$ cat src/rtl/mc_core_ctrl_if.sv
`default_nettype none
// +--------------------------------------------------------------------------+
// | mc_core_ctrl_if : decode inputs, datapath controls and status of the     |
// |                   multi-cycle RV32I control FSM.  Rev 1.0                |
// +--------------------------------------------------------------------------+
interface mc_core_ctrl_if #(
  parameter int CNT_W = 32
);
  logic [6:0]       opcode;
  logic [2:0]       funct3;
  logic             funct7_5;
  logic             br_taken;
  logic             mem_ready;
  logic             pc_write;
  logic             ir_write;
  logic             reg_write;
  logic             mem_req;
  logic             mem_write;
  logic             adr_src;
  logic [1:0]       alu_src_a;
  logic [1:0]       alu_src_b;
  logic [1:0]       result_src;
  logic [3:0]       alu_ctrl;
  logic             trap;
  logic [1:0]       trap_cause;
  logic [CNT_W-1:0] instret;
  logic [3:0]       state_o;

  modport master (
    input  opcode, funct3, funct7_5, br_taken, mem_ready,
    output pc_write, ir_write, reg_write, mem_req, mem_write, adr_src,
           alu_src_a, alu_src_b, result_src, alu_ctrl,
           trap, trap_cause, instret, state_o
  );

  modport slave (
    output opcode, funct3, funct7_5, br_taken, mem_ready,
    input  pc_write, ir_write, reg_write, mem_req, mem_write, adr_src,
           alu_src_a, alu_src_b, result_src, alu_ctrl,
           trap, trap_cause, instret, state_o
  );
endinterface
`default_nettype wire

$ cat src/rtl/mc_core_ctrl.sv
`default_nettype none
// +--------------------------------------------------------------------------+
// | mc_core_ctrl : main control FSM of a multi-cycle RV32I core, with memory |
// |                wait handling, retire counter and trap.  Rev 1.0          |
// +--------------------------------------------------------------------------+
module mc_core_ctrl #(
  parameter int TIMEOUT_CYCLES = 255,
  parameter int CNT_W          = 32
) (
  input  wire logic      clk,
  input  wire logic      rst_n,
  mc_core_ctrl_if.master bus
);

  typedef enum logic [3:0] {
    S_IDLE   = 4'd0,  S_FETCH  = 4'd1,  S_DECODE = 4'd2,  S_MEMADR = 4'd3,
    S_MEMRD  = 4'd4,  S_MEMWB  = 4'd5,  S_MEMWR  = 4'd6,  S_EXER   = 4'd7,
    S_EXEI   = 4'd8,  S_ALUWB  = 4'd9,  S_BRANCH = 4'd10, S_JAL    = 4'd11,
    S_JALR   = 4'd12, S_LINK   = 4'd13, S_EXEU   = 4'd14, S_TRAP   = 4'd15
  } state_t;

  localparam logic [3:0] C_ADD = 4'd0, C_SUB = 4'd1, C_AND = 4'd2, C_OR  = 4'd3,
                         C_XOR = 4'd4, C_SLL = 4'd5, C_SRL = 4'd6, C_SRA = 4'd7,
                         C_SLT = 4'd8, C_SLTU = 4'd9;
  localparam logic [1:0] C_A_PC = 2'd0, C_A_OLDPC = 2'd1, C_A_RS1 = 2'd2, C_A_ZERO = 2'd3;
  localparam logic [1:0] C_B_RS2 = 2'd0, C_B_IMM = 2'd1, C_B_FOUR = 2'd2;
  localparam logic [1:0] C_R_ALUOUT = 2'd0, C_R_RDATA = 2'd1, C_R_ALU = 2'd2;
  localparam logic [1:0] C_CAUSE_ILL = 2'd1, C_CAUSE_TMO = 2'd2;
  localparam logic [31:0] C_TO_LAST = (TIMEOUT_CYCLES == 0) ? 32'd0 : 32'(TIMEOUT_CYCLES - 1);

  state_t           state_q, state_d;
  logic [31:0]      to_cnt_q;
  logic             trap_q;
  logic [1:0]       cause_q, cause_d;
  logic [CNT_W-1:0] instret_q;
  logic             in_wait, timeout_hit, retire;

  function automatic logic [3:0] f3_op(input logic [2:0] f3, input logic allow_sub,
                                       input logic f7);
    case (f3)
      3'b000:  f3_op = (allow_sub && f7) ? C_SUB : C_ADD;
      3'b001:  f3_op = C_SLL;
      3'b010:  f3_op = C_SLT;
      3'b011:  f3_op = C_SLTU;
      3'b100:  f3_op = C_XOR;
      3'b101:  f3_op = f7 ? C_SRA : C_SRL;
      3'b110:  f3_op = C_OR;
      default: f3_op = C_AND;
    endcase
  endfunction

  // Timeout fires on the cycle whose not-ready would make the count reach the limit.
  assign in_wait     = (state_q == S_FETCH) || (state_q == S_MEMRD) || (state_q == S_MEMWR);
  assign timeout_hit = (TIMEOUT_CYCLES != 0) && in_wait && !bus.mem_ready &&
                       (to_cnt_q == C_TO_LAST);
  assign retire      = (state_q == S_MEMWB) || (state_q == S_ALUWB) || (state_q == S_BRANCH) ||
                       ((state_q == S_MEMWR) && bus.mem_ready);

  always_comb begin
    state_d = state_q;
    cause_d = 2'd0;
    case (state_q)
      S_IDLE:   state_d = S_FETCH;
      S_FETCH, S_MEMRD, S_MEMWR: begin
        if (bus.mem_ready) begin
          state_d = (state_q == S_FETCH) ? S_DECODE :
                    (state_q == S_MEMRD) ? S_MEMWB  : S_FETCH;
        end else if (timeout_hit) begin
          state_d = S_TRAP;
          cause_d = C_CAUSE_TMO;
        end
      end
      S_DECODE: begin
        case (bus.opcode)
          7'b0000011, 7'b0100011: state_d = S_MEMADR;
          7'b0110011:             state_d = S_EXER;
          7'b0010011:             state_d = S_EXEI;
          7'b1100011:             state_d = S_BRANCH;
          7'b1101111:             state_d = S_JAL;
          7'b1100111:             state_d = S_JALR;
          7'b0110111, 7'b0010111: state_d = S_EXEU;
          default: begin
            state_d = S_TRAP;
            cause_d = C_CAUSE_ILL;
          end
        endcase
      end
      S_MEMADR: state_d = bus.opcode[5] ? S_MEMWR : S_MEMRD;
      S_MEMWB, S_ALUWB, S_BRANCH: state_d = S_FETCH;
      S_EXER, S_EXEI, S_EXEU, S_JAL, S_LINK: state_d = S_ALUWB;
      S_JALR:   state_d = S_LINK;
      default:  state_d = S_TRAP;
    endcase
  end

  always_ff @(posedge clk or negedge rst_n) begin
    if (!rst_n) begin
      state_q   <= S_IDLE;
      to_cnt_q  <= '0;
      trap_q    <= 1'b0;
      cause_q   <= 2'd0;
      instret_q <= '0;
    end else begin
      state_q <= state_d;
      if (state_d != state_q) begin
        to_cnt_q <= '0;
      end else if (in_wait && !bus.mem_ready && (to_cnt_q != '1)) begin
        to_cnt_q <= to_cnt_q + 32'd1;
      end
      if ((state_d == S_TRAP) && (state_q != S_TRAP)) begin
        trap_q  <= 1'b1;
        cause_q <= cause_d;
      end
      if (retire) begin
        instret_q <= instret_q + CNT_W'(1);
      end
    end
  end

  always_comb begin
    bus.pc_write   = 1'b0;
    bus.ir_write   = 1'b0;
    bus.reg_write  = 1'b0;
    bus.mem_req    = 1'b0;
    bus.mem_write  = 1'b0;
    bus.adr_src    = 1'b0;
    bus.alu_src_a  = C_A_PC;
    bus.alu_src_b  = C_B_RS2;
    bus.result_src = C_R_ALUOUT;
    bus.alu_ctrl   = C_ADD;
    case (state_q)
      S_FETCH: begin
        bus.mem_req    = 1'b1;
        bus.alu_src_b  = C_B_FOUR;
        bus.result_src = C_R_ALU;
        bus.ir_write   = bus.mem_ready;
        bus.pc_write   = bus.mem_ready;
      end
      S_DECODE: begin
        bus.alu_src_a = C_A_OLDPC;
        bus.alu_src_b = C_B_IMM;
      end
      S_MEMADR: begin
        bus.alu_src_a = C_A_RS1;
        bus.alu_src_b = C_B_IMM;
      end
      S_MEMRD: begin
        bus.mem_req = 1'b1;
        bus.adr_src = 1'b1;
      end
      S_MEMWB: begin
        bus.result_src = C_R_RDATA;
        bus.reg_write  = 1'b1;
      end
      S_MEMWR: begin
        bus.mem_req   = 1'b1;
        bus.mem_write = 1'b1;
        bus.adr_src   = 1'b1;
      end
      S_EXER: begin
        bus.alu_src_a = C_A_RS1;
        bus.alu_ctrl  = f3_op(bus.funct3, 1'b1, bus.funct7_5);
      end
      S_EXEI: begin
        bus.alu_src_a = C_A_RS1;
        bus.alu_src_b = C_B_IMM;
        bus.alu_ctrl  = f3_op(bus.funct3, 1'b0, bus.funct7_5);
      end
      S_EXEU: begin
        bus.alu_src_a = bus.opcode[5] ? C_A_ZERO : C_A_OLDPC;
        bus.alu_src_b = C_B_IMM;
      end
      S_ALUWB: bus.reg_write = 1'b1;
      S_BRANCH: begin
        bus.alu_src_a = C_A_RS1;
        bus.alu_ctrl  = C_SUB;
        bus.pc_write  = bus.br_taken;
      end
      S_JAL, S_LINK: begin
        bus.alu_src_a = C_A_OLDPC;
        bus.alu_src_b = C_B_FOUR;
        bus.pc_write  = (state_q == S_JAL);
      end
      S_JALR: begin
        bus.alu_src_a  = C_A_RS1;
        bus.alu_src_b  = C_B_IMM;
        bus.result_src = C_R_ALU;
        bus.pc_write   = 1'b1;
      end
      default: ;
    endcase
  end

  assign bus.trap       = trap_q;
  assign bus.trap_cause = cause_q;
  assign bus.instret    = instret_q;
  assign bus.state_o    = state_q;

endmodule
`default_nettype wire
$ cat src/flat_wrapper.sv
// flat-port wrapper written by rule: the top's interface ports become plain ports
module mc_core_ctrl_flat 
#(
  parameter int TIMEOUT_CYCLES = 255,
  parameter int CNT_W          = 32
)
  (clk, rst_n, bus_opcode, bus_funct3, bus_funct7_5, bus_br_taken, bus_mem_ready, bus_pc_write, bus_ir_write, bus_reg_write, bus_mem_req, bus_mem_write, bus_adr_src, bus_alu_src_a, bus_alu_src_b, bus_result_src, bus_alu_ctrl, bus_trap, bus_trap_cause, bus_instret, bus_state_o);
  mc_core_ctrl_if #(.CNT_W(CNT_W)) bus_i ();
  input  wire logic clk;
  input  wire logic rst_n;
  input wire logic [$bits(bus_i.opcode)-1:0] bus_opcode;
  input wire logic [$bits(bus_i.funct3)-1:0] bus_funct3;
  input wire logic [$bits(bus_i.funct7_5)-1:0] bus_funct7_5;
  input wire logic [$bits(bus_i.br_taken)-1:0] bus_br_taken;
  input wire logic [$bits(bus_i.mem_ready)-1:0] bus_mem_ready;
  output wire logic [$bits(bus_i.pc_write)-1:0] bus_pc_write;
  output wire logic [$bits(bus_i.ir_write)-1:0] bus_ir_write;
  output wire logic [$bits(bus_i.reg_write)-1:0] bus_reg_write;
  output wire logic [$bits(bus_i.mem_req)-1:0] bus_mem_req;
  output wire logic [$bits(bus_i.mem_write)-1:0] bus_mem_write;
  output wire logic [$bits(bus_i.adr_src)-1:0] bus_adr_src;
  output wire logic [$bits(bus_i.alu_src_a)-1:0] bus_alu_src_a;
  output wire logic [$bits(bus_i.alu_src_b)-1:0] bus_alu_src_b;
  output wire logic [$bits(bus_i.result_src)-1:0] bus_result_src;
  output wire logic [$bits(bus_i.alu_ctrl)-1:0] bus_alu_ctrl;
  output wire logic [$bits(bus_i.trap)-1:0] bus_trap;
  output wire logic [$bits(bus_i.trap_cause)-1:0] bus_trap_cause;
  output wire logic [$bits(bus_i.instret)-1:0] bus_instret;
  output wire logic [$bits(bus_i.state_o)-1:0] bus_state_o;
  assign bus_i.opcode = bus_opcode;
  assign bus_i.funct3 = bus_funct3;
  assign bus_i.funct7_5 = bus_funct7_5;
  assign bus_i.br_taken = bus_br_taken;
  assign bus_i.mem_ready = bus_mem_ready;
  assign bus_pc_write = bus_i.pc_write;
  assign bus_ir_write = bus_i.ir_write;
  assign bus_reg_write = bus_i.reg_write;
  assign bus_mem_req = bus_i.mem_req;
  assign bus_mem_write = bus_i.mem_write;
  assign bus_adr_src = bus_i.adr_src;
  assign bus_alu_src_a = bus_i.alu_src_a;
  assign bus_alu_src_b = bus_i.alu_src_b;
  assign bus_result_src = bus_i.result_src;
  assign bus_alu_ctrl = bus_i.alu_ctrl;
  assign bus_trap = bus_i.trap;
  assign bus_trap_cause = bus_i.trap_cause;
  assign bus_instret = bus_i.instret;
  assign bus_state_o = bus_i.state_o;
  mc_core_ctrl #(.TIMEOUT_CYCLES(TIMEOUT_CYCLES), .CNT_W(CNT_W)) u_core (.clk(clk), .rst_n(rst_n), .bus(bus_i));
endmodule
$ cat config.mk
export PLATFORM = asap7
export DESIGN_NAME = mc_core_ctrl_flat
export DESIGN_NICKNAME = d
export VERILOG_FILES = /design/src/rtl/mc_core_ctrl_if.sv /design/src/rtl/mc_core_ctrl.sv /design/src/flat_wrapper.sv
export SDC_FILE = /design/constraint.sdc
export NUM_CORES = 1
export LEC_CHECK = 0
export ABC_CLOCK_PERIOD_IN_PS = 810
export BUFFER_PORTS_ARGS = -buffer_cell BUFx2_ASAP7_75t_R
export CAP_MARGIN = 5
export CORE_MARGIN = 1
export CORE_UTILIZATION = 40
export CORNER = TC
export CTS_BUF_LIST = BUFx4_ASAP7_75t_R BUFx8_ASAP7_75t_R
export DETAILED_ROUTE_END_ITERATION = 6
export HOLD_SLACK_MARGIN = 6.0
export PLACE_DENSITY_LB_ADDON = 0.1
export SYNTH_ARGS = -nofsm -noshare
export SYNTH_HDL_FRONTEND = slang
export SYNTH_SLANG_ARGS = --single-unit
$ cat constraint.sdc
# times in ps, capacitances in fF
create_clock -name clk -period 810 [get_ports clk]
set_input_delay 40.5 -clock clk [delete_from_list [all_inputs] [get_ports clk]]
set_output_delay 40.5 -clock clk [all_outputs]
set_load 0.5 [all_outputs]
# After elaboration in Yosys (flattened, before gate mapping)
# Index checks and enable logic that the tools add are counted.
[word_totals] register_bits=71 out_inout_bits=55 elab_cells=97
[classes] n_addsub=2 n_eq_ne=34 muxes=28 n_reduce_logical=28
[op_table] cell="$pmux W4 S7" n=3
[op_table] cell="$add A32 B1 Y32 const B" n=2
[op_table] cell="$mux W32" n=2
[op_table] cell="$eq A32 B8 Y1 const B" n=1
[op_table] cell="$eq A4 B4 Y1 const B" n=8
[op_table] cell="$ne A32 B32 Y1 const B" n=1
[op_table] cell="$pmux W4 S6" n=1
[op_table] cell="$eq A7 B6 Y1 const B" n=3
[op_table] cell="$eq A7 B7 Y1 const B" n=3
[op_table] cell="$eq A4 B3 Y1 const B" n=4
[op_table] cell="$reduce_or A5 Y1" n=3
[op_table] cell="$eq A7 B5 Y1 const B" n=2
[op_table] cell="$mux W4" n=3
[op_table] cell="$pmux W2 S2" n=3
[op_table] cell="$pmux W4 S3" n=1
[op_table] cell="$reduce_or A2 Y1" n=6
[op_table] cell="$eq A3 B3 Y1 const B" n=3
[op_table] cell="$reduce_or A3 Y1" n=3
[op_table] cell="$reduce_or A9 Y1" n=1
[op_table] cell="$eq A4 B2 Y1 const B" n=2
[op_table] cell="$mux W1" n=8
[op_table] cell="$mux W2" n=4
[op_table] cell="$eq A7 B2 Y1 const B" n=1
[op_table] cell="$eq A3 B2 Y1 const B" n=2
[op_table] cell="14 further kinds" n=22

# Depth between registers and ports, before layout
[depth] word_depth=10 depth_mapped=11 mapped_depth_nobuf=7

# Worst setup path before layout
# Ideal clock, no wire load.
[synth_timing] kind="register -> register" start="reg u_core.to_cnt_q[4]" end="reg u_core.to_cnt_q[26]" t_arrival_ps=375.8 required_ps=790.1 path_slack_ps=414.3 path_stages_with_launch=9 n_path_buf=1 synth_period_minus_slack_ps=395.7 path_cell_list="DFFASRHQNx1 > OR5x1 > OR5x1 > BUFx3 > OR4x1 > OR3x2 > OR3x1 > XOR2x2 > AND3x2"
[synth_between] elab_chain_len=7 elab_cells_between_ends=12 cone_classes="add/sub: 1; eq/ne: 3; mux: 5; reduce/logical: 3"
[synth_lines] element="start: declaration" line_no="mc_core_ctrl.sv:32" text="logic [31:0] to_cnt_q;"
[synth_lines] element="start signal: assignment" line_no="mc_core_ctrl.sv:108" text="to_cnt_q <= to_cnt_q + 32'd1;"
[synth_lines] element="$eq A32 B8 Y1" line_no="mc_core_ctrl.sv:55" text="(to_cnt_q == C_TO_LAST);"
[synth_lines] element="$logic_and A1 B1 Y1" line_no="mc_core_ctrl.sv:54" text="assign timeout_hit = (TIMEOUT_CYCLES != 0) && in_wait && !bus.mem_ready &&"
[synth_lines] element="$mux W4" line_no="mc_core_ctrl.sv:68" text="end else if (timeout_hit) begin"
[synth_lines] element="$mux W4" line_no="mc_core_ctrl.sv:65" text="if (bus.mem_ready) begin"
[synth_lines] element="$pmux W4 S6" line_no="mc_core_ctrl.sv:62" text="case (state_q)"
[synth_lines] element="$ne A4 B4 Y1" line_no="mc_core_ctrl.sv:105" text="if (state_d != state_q) begin"
[synth_lines] element="$mux W32 / $reduce_bool A2 Y1 (equally long branches)"
# Parallel ways exist; a longest one is shown, timed or not. The select of a mux whose other input is x is not followed.
# A chain may end at the register's enable or synchronous reset.

# Worst setup path after layout
[layout_timing] start="reg u_core.state_q[2], in the netlist u_core.bus.state_o[2]" end="reg u_core.to_cnt_q[17]"
[layout_between] elab_chain_len=10 elab_cells_between_ends=31 cone_classes="eq/ne: 15; mux: 6; reduce/logical: 10"
[layout_lines] element="start: declaration" line_no="mc_core_ctrl.sv:31" text="state_t state_q, state_d;"
[layout_lines] element="start signal: assignment" line_no="mc_core_ctrl.sv:104" text="state_q <= state_d;"
[layout_lines] element="$eq A4 B1 Y1 / $eq A4 B3 Y1 (equally long branches)"
[layout_lines] element="$logic_or A1 B1 Y1 (2 in series)" line_no="mc_core_ctrl.sv:53" text="assign in_wait = (state_q == S_FETCH) || (state_q == S_MEMRD) || (state_q == S_MEMWR);"
[layout_lines] element="$logic_and A1 B1 Y1" line_no="mc_core_ctrl.sv:54, mc_core_ctrl.sv:107"
[layout_lines] element="$logic_and A1 B1 Y1" line_no="mc_core_ctrl.sv:54"
[layout_lines] element="$mux W4" line_no="mc_core_ctrl.sv:68"
[layout_lines] element="$mux W4" line_no="mc_core_ctrl.sv:65"
[layout_lines] element="$pmux W4 S6" line_no="mc_core_ctrl.sv:62"
[layout_lines] element="$ne A4 B4 Y1" line_no="mc_core_ctrl.sv:105"
[layout_lines] element="$mux W32 / $reduce_bool A2 Y1 (equally long branches)"
# Parallel ways exist; a longest one is shown, timed or not.

==> report_table.html <==
<table>
<tr><th>Metric</th><th>Value</th></tr>
<tr><th colspan="2">STA</th></tr>
<tr><td>Final hold viol count</td><td>0</td></tr>
<tr><td>Actual transition at the worst max-transition pin</td><td>230 ps</td></tr>
<tr><td>Number of setup violations in the final report</td><td>0</td></tr>
<tr><td>Setup repair after global routing missed its margin</td><td>no</td></tr>
<tr><td>Post-layout min period</td><td>494 ps</td></tr>
<tr><td>Fraction of the cycle the final worst path needs</td><td>61.0%</td></tr>
<tr><td>Skew final</td><td>3.92 ps</td></tr>
<tr><td>Worst-case setup margin in the final layout</td><td>316 ps</td></tr>
<tr><td>Worst-case headroom to the max-slew limit</td><td>28.1%</td></tr>
<tr><td>Achievable Freq</td><td>2020 MHz</td></tr>
<tr><td>Total negative setup slack</td><td>0 ps</td></tr>
<tr><td>Number of max-slew violations in the final report</td><td>0</td></tr>
<tr><th colspan="2">Cells and area</th></tr>
<tr><td>Final cell count without fillers</td><td>683</td></tr>
<tr><td>Diodes inserted</td><td>0</td></tr>
<tr><td>Layout Area Growth over Synthesis</td><td>16.6%</td></tr>
<tr><td>Filler Cell Count</td><td>881</td></tr>
<tr><td>Final instance area</td><td>75.9 µm²</td></tr>
<tr><td>Fraction of layout instances using a drive strength above 1</td><td>33.5%</td></tr>
<tr><td>Post-layout nets</td><td>601</td></tr>
<tr><td>Utilization after layout</td><td>48.1%</td></tr>
<tr><th colspan="2">Power</th></tr>
<tr><td>Leakage power</td><td>57.8 nW</td></tr>
<tr><td>Max VDD drop</td><td>2.34 mV</td></tr>
<tr><td>P per Cell Area</td><td>4830 nW/µm²</td></tr>
<tr><th colspan="2">Drt</th></tr>
<tr><td>Vias per cell</td><td>7.08</td></tr>
<tr><td>DRC Markers</td><td>0</td></tr>
<tr><td>Antenna Violating Nets Remaining</td><td>0</td></tr>
<tr><td>DR iter-0 viols</td><td>113</td></tr>
<tr><td>Mean routed wirelength per cell</td><td>1.91 µm</td></tr>
<tr><td>First-pass iteration count of the detailed router</td><td>3</td></tr>
<tr><td>Vias after detailed routing</td><td>4838</td></tr>
<tr><td>Post-detailed-routing wire length</td><td>1300 µm</td></tr>
<tr><th colspan="2">Clocking</th></tr>
<tr><td>Clock Tree Root</td><td>BUFx4</td></tr>
<tr><td>Maximum root-to-sink buffer count</td><td>2</td></tr>
<tr><td>H-Tree Depth</td><td>3</td></tr>
<tr><td>CTS Sinks</td><td>71</td></tr>
<tr><td>Post-cts resize count</td><td>0</td></tr>
<tr><td>Count of hold buffers inserted by post-cts repair</td><td>0</td></tr>
<tr><td>Clock network latency to the later pin of the worst-skew pair</td><td>63 ps</td></tr>
<tr><td>Number of buffers created by CTS</td><td>9</td></tr>
<tr><td>CTS clk-pin slew, worst paths</td><td>23 ps</td></tr>
<tr><td>Post-CTS Setup Inserts</td><td>0</td></tr>
<tr><td>Clock tree from TritonCTS</td><td>done</td></tr>
<tr><th colspan="2">Worst setup path</th></tr>
<tr><td>Terminus of the critical flop-to-flop path</td><td>u_core.to_cnt_q[17]$_DFFE_PN0P_</td></tr>
<tr><td>Category of the most critical setup path</td><td>reg -&gt; reg</td></tr>
<tr><td>Source of the worst register-to-register timing path</td><td>u_core.bus.state_o[2]$_DFF_PN0_</td></tr>
<tr><td>Critical Path Start</td><td>u_core.bus.state_o[2]$_DFF_PN0_</td></tr>
<tr><td>Worst Setup End Kind</td><td>flop</td></tr>
<tr><td>Number of cells on the worst reg-to-reg path</td><td>7</td></tr>
<tr><td>Peak fanout along the critical path</td><td>32</td></tr>
<tr><td>Crit path arrival time</td><td>538 ps</td></tr>
<tr><td>Startpoint type of the worst setup path</td><td>flop</td></tr>
<tr><td>Endpoint of the most critical setup path</td><td>u_core.to_cnt_q[17]$_DFFE_PN0P_</td></tr>
<tr><td>Register-to-register setup slack</td><td>316 ps</td></tr>
<tr><td>Required time at the endpoint of the critical path</td><td>854 ps</td></tr>
<tr><th colspan="2">Placement</th></tr>
<tr><td>Post-Place Worst Slack</td><td>321 ps</td></tr>
<tr><td>Post-Place Cell Area</td><td>74.2 µm²</td></tr>
<tr><td>RD Place Congestion</td><td>0.549</td></tr>
<tr><td>Port Buffer Count</td><td>69</td></tr>
<tr><td>Placed cell count</td><td>667</td></tr>
<tr><td>Detailed placement HPWL</td><td>951 µm</td></tr>
<tr><th colspan="2">Floorplan</th></tr>
<tr><td>Die area</td><td>218 µm²</td></tr>
<tr><td>Die Height</td><td>14.8 µm</td></tr>
<tr><td>Initial cell density of the core</td><td>41.3%</td></tr>
<tr><td>Number of standard-cell rows in the floorplan</td><td>46</td></tr>
<tr><td>Core region area</td><td>158 µm²</td></tr>
<tr><td>X dimension of the die</td><td>14.8 µm</td></tr>
<tr><td>Number of top-level pins</td><td>70</td></tr>
<tr><th colspan="2">Global routing</th></tr>
<tr><td>Largest net degree at the start of global routing</td><td>72</td></tr>
<tr><td>Global-route wire length before repair</td><td>2130 µm</td></tr>
<tr><td>Via count of the first global-routing pass</td><td>4438</td></tr>
<tr><td>Remaining Overflow, GRT</td><td>0</td></tr>
<tr><td>Overall track demand over capacity in global routing</td><td>7.56%</td></tr>
<tr><th colspan="2">Flow run</th></tr>
<tr><td>Count of max-cap constraint violations</td><td>0</td></tr>
<tr><th colspan="2">Yosys</th></tr>
<tr><td>Combined area of all synthesized cells</td><td>65.1 µm²</td></tr>
<tr><td>Most frequently used flop master after synthesis</td><td>DFFASRHQNx1</td></tr>
<tr><td>#FFs+latches synth</td><td>71</td></tr>
<tr><td>Ys async rst share</td><td>100%</td></tr>
<tr><td>Main area contributors after synthesis</td><td>DFFASRHQNx1 (41%), XNOR2x2 (8.6%), AND3x1 (4.6%), OR3x1 (4.2%), AND4x1 (4.1%)</td></tr>
<tr><td>Post-synth top area share</td><td>41.4%</td></tr>
<tr><td>Synth area leader</td><td>DFFASRHQNx1</td></tr>
<tr><td>Synthesized area per cell</td><td>0.144 µm²</td></tr>
<tr><td>Yosys warns</td><td>1</td></tr>
<tr><td>Yosys cell types</td><td>38</td></tr>
<tr><td>Synthesized netlist cell count</td><td>453</td></tr>
<tr><td>Count leader, synth</td><td>DFFASRHQNx1</td></tr>
<tr><td>Post-synthesis sequential area ratio</td><td>41.4%</td></tr>
<tr><td>List of most frequent post-synthesis cells</td><td>DFFASRHQNx1 (71), INVx1 (50), XNOR2x2 (35)</td></tr>
<tr><th colspan="2">Min path</th></tr>
<tr><td>HP Class</td><td>in -&gt; async</td></tr>
<tr><th colspan="2">Outcome</th></tr>
<tr><td>Status</td><td>complete, no violations</td></tr>
</table>
==> cell usage in the layout, fill, tap and decap left out, types with 3 or more instances in the layout <==
master,Yosys,final
OAI21x1,17,17
AND3x1,34,34
NOR2x1,15,15
XNOR2x2,35,35
OR5x1,7,7
AO211x2,3,3
INVx1,50,50
AND2x2,17,17
BUFx2,9,69
AO32x1,4,4
AO21x1,12,12
BUFx4,0,11
OA21x2,6,6
AND4x1,26,26
OR4x1,21,21
XOR2x2,13,13
NAND2x1,17,17
OA211x2,6,6
INVx2,4,5
OR3x1,31,31
TIEHIx1,1,71
AO221x1,3,3
OR2x2,21,21
DFFASRHQNx1,71,71
AND5x1,7,7
==> critical path, stage by stage, from the launching register on <==
cell and delay (ps):
DFFASRHQNx1 114, INVx2 54, AND3x1 49, OA21x2 45, AO33x2 52, OR3x1 21
AND4x2 84, AND4x1 49
==> stage by stage <==
| stage | total power, mW | hold slack, ps |
|---|---|---|
| after floorplan | 0.274 | 19.3 |
| after CTS | 0.369 | 29.8 |
| final | 0.366 | 25.4 |
| after global routing | 0.382 | 29.8 |
| after detailed placement | 0.299 | 57.4 |
| after global placement | 0.299 | 58.3 |
==> registers in the layout, indices dropped and copies added, names as in the netlist <==
signal / flops
u_core.to_cnt_q: 32
u_core.bus.state_o: 4
u_core.bus.instret: 32
u_core.bus.trap: 1
u_core.bus.trap_cause: 2
==> where the power goes <==
group / leakage, nW / switching [mW] / internal (mW)
Combinational: 44.0 / 0.0971 / 0.0798
Clock: 2.00 / 0.0366 / 0.0338
Sequential: 11.8 / 0.0228 / 0.0960
Total: 57.8 / 0.156 / 0.210
==> logic make-up (layout without fill, tap and decap cells) <==
family	count (synthesis)	after routing	share of synthesized area [%]
and+or+nand+nor	202	202	29.2
buffers and inverters	72	140	6.43
xor gates and xnor gates	48	48	11.8
DFF	71	71	41.4
other	1	71	0.0672
AOI/OAI and AO/OA	59	59	11.2
==> per-layer routing <==
| metal | track usage [%] | vias to the layer above | wire [µm] |
|---|---|---|---|
| M3 | 14.6 | 245 | 619 |
| M6 | 0 | 0 | 0 |
| M1 | - | 1787 | - |
| M4 | 1.72 | 57 | 89 |
| M7 | 0 | - | 0 |
| M5 | 2.80 | 0 | 49 |
| M2 | 17.9 | 2749 | 544 |
==> final cells by class <==
| class | instances | area (µm²) | area share, % |
|---|---|---|---|
| multi-input cells | 309 | 33.9 | 44.7 |
| tie cells | 71 | 3.11 | 4.09 |
| clock buffers | 13 | 1.47 | 1.94 |
| clock inverters | 3 | 0.204 | 0.269 |
| inverters | 54 | 2.42 | 3.19 |
| repair buffers | 70 | 5.12 | 6.75 |
| well taps | 92 | 2.68 | 3.54 |
| flip-flops and latches | 71 | 26.9 | 35.5 |
==> worst min path at each step <==
stage / to / slack, ps / depth (start not counted)
after floorplan: u_core.bus.instret[0]$_DFFE_PN0P_ / 19 / 0
after global placement: u_core.bus.trap_cause[1]$_DFFE_PN0P_ / 58 / 1
after detailed placement: u_core.bus.trap_cause[1]$_DFFE_PN0P_ / 57 / 1
after CTS: u_core.bus.instret[1]$_DFFE_PN0P_ / 30 / 2
after global routing: u_core.bus.instret[2]$_DFFE_PN0P_ / 30 / 2
final: u_core.bus.instret[2]$_DFFE_PN0P_ / 25 / 2
No activity file was read; power rests on OpenSTA's default activity.
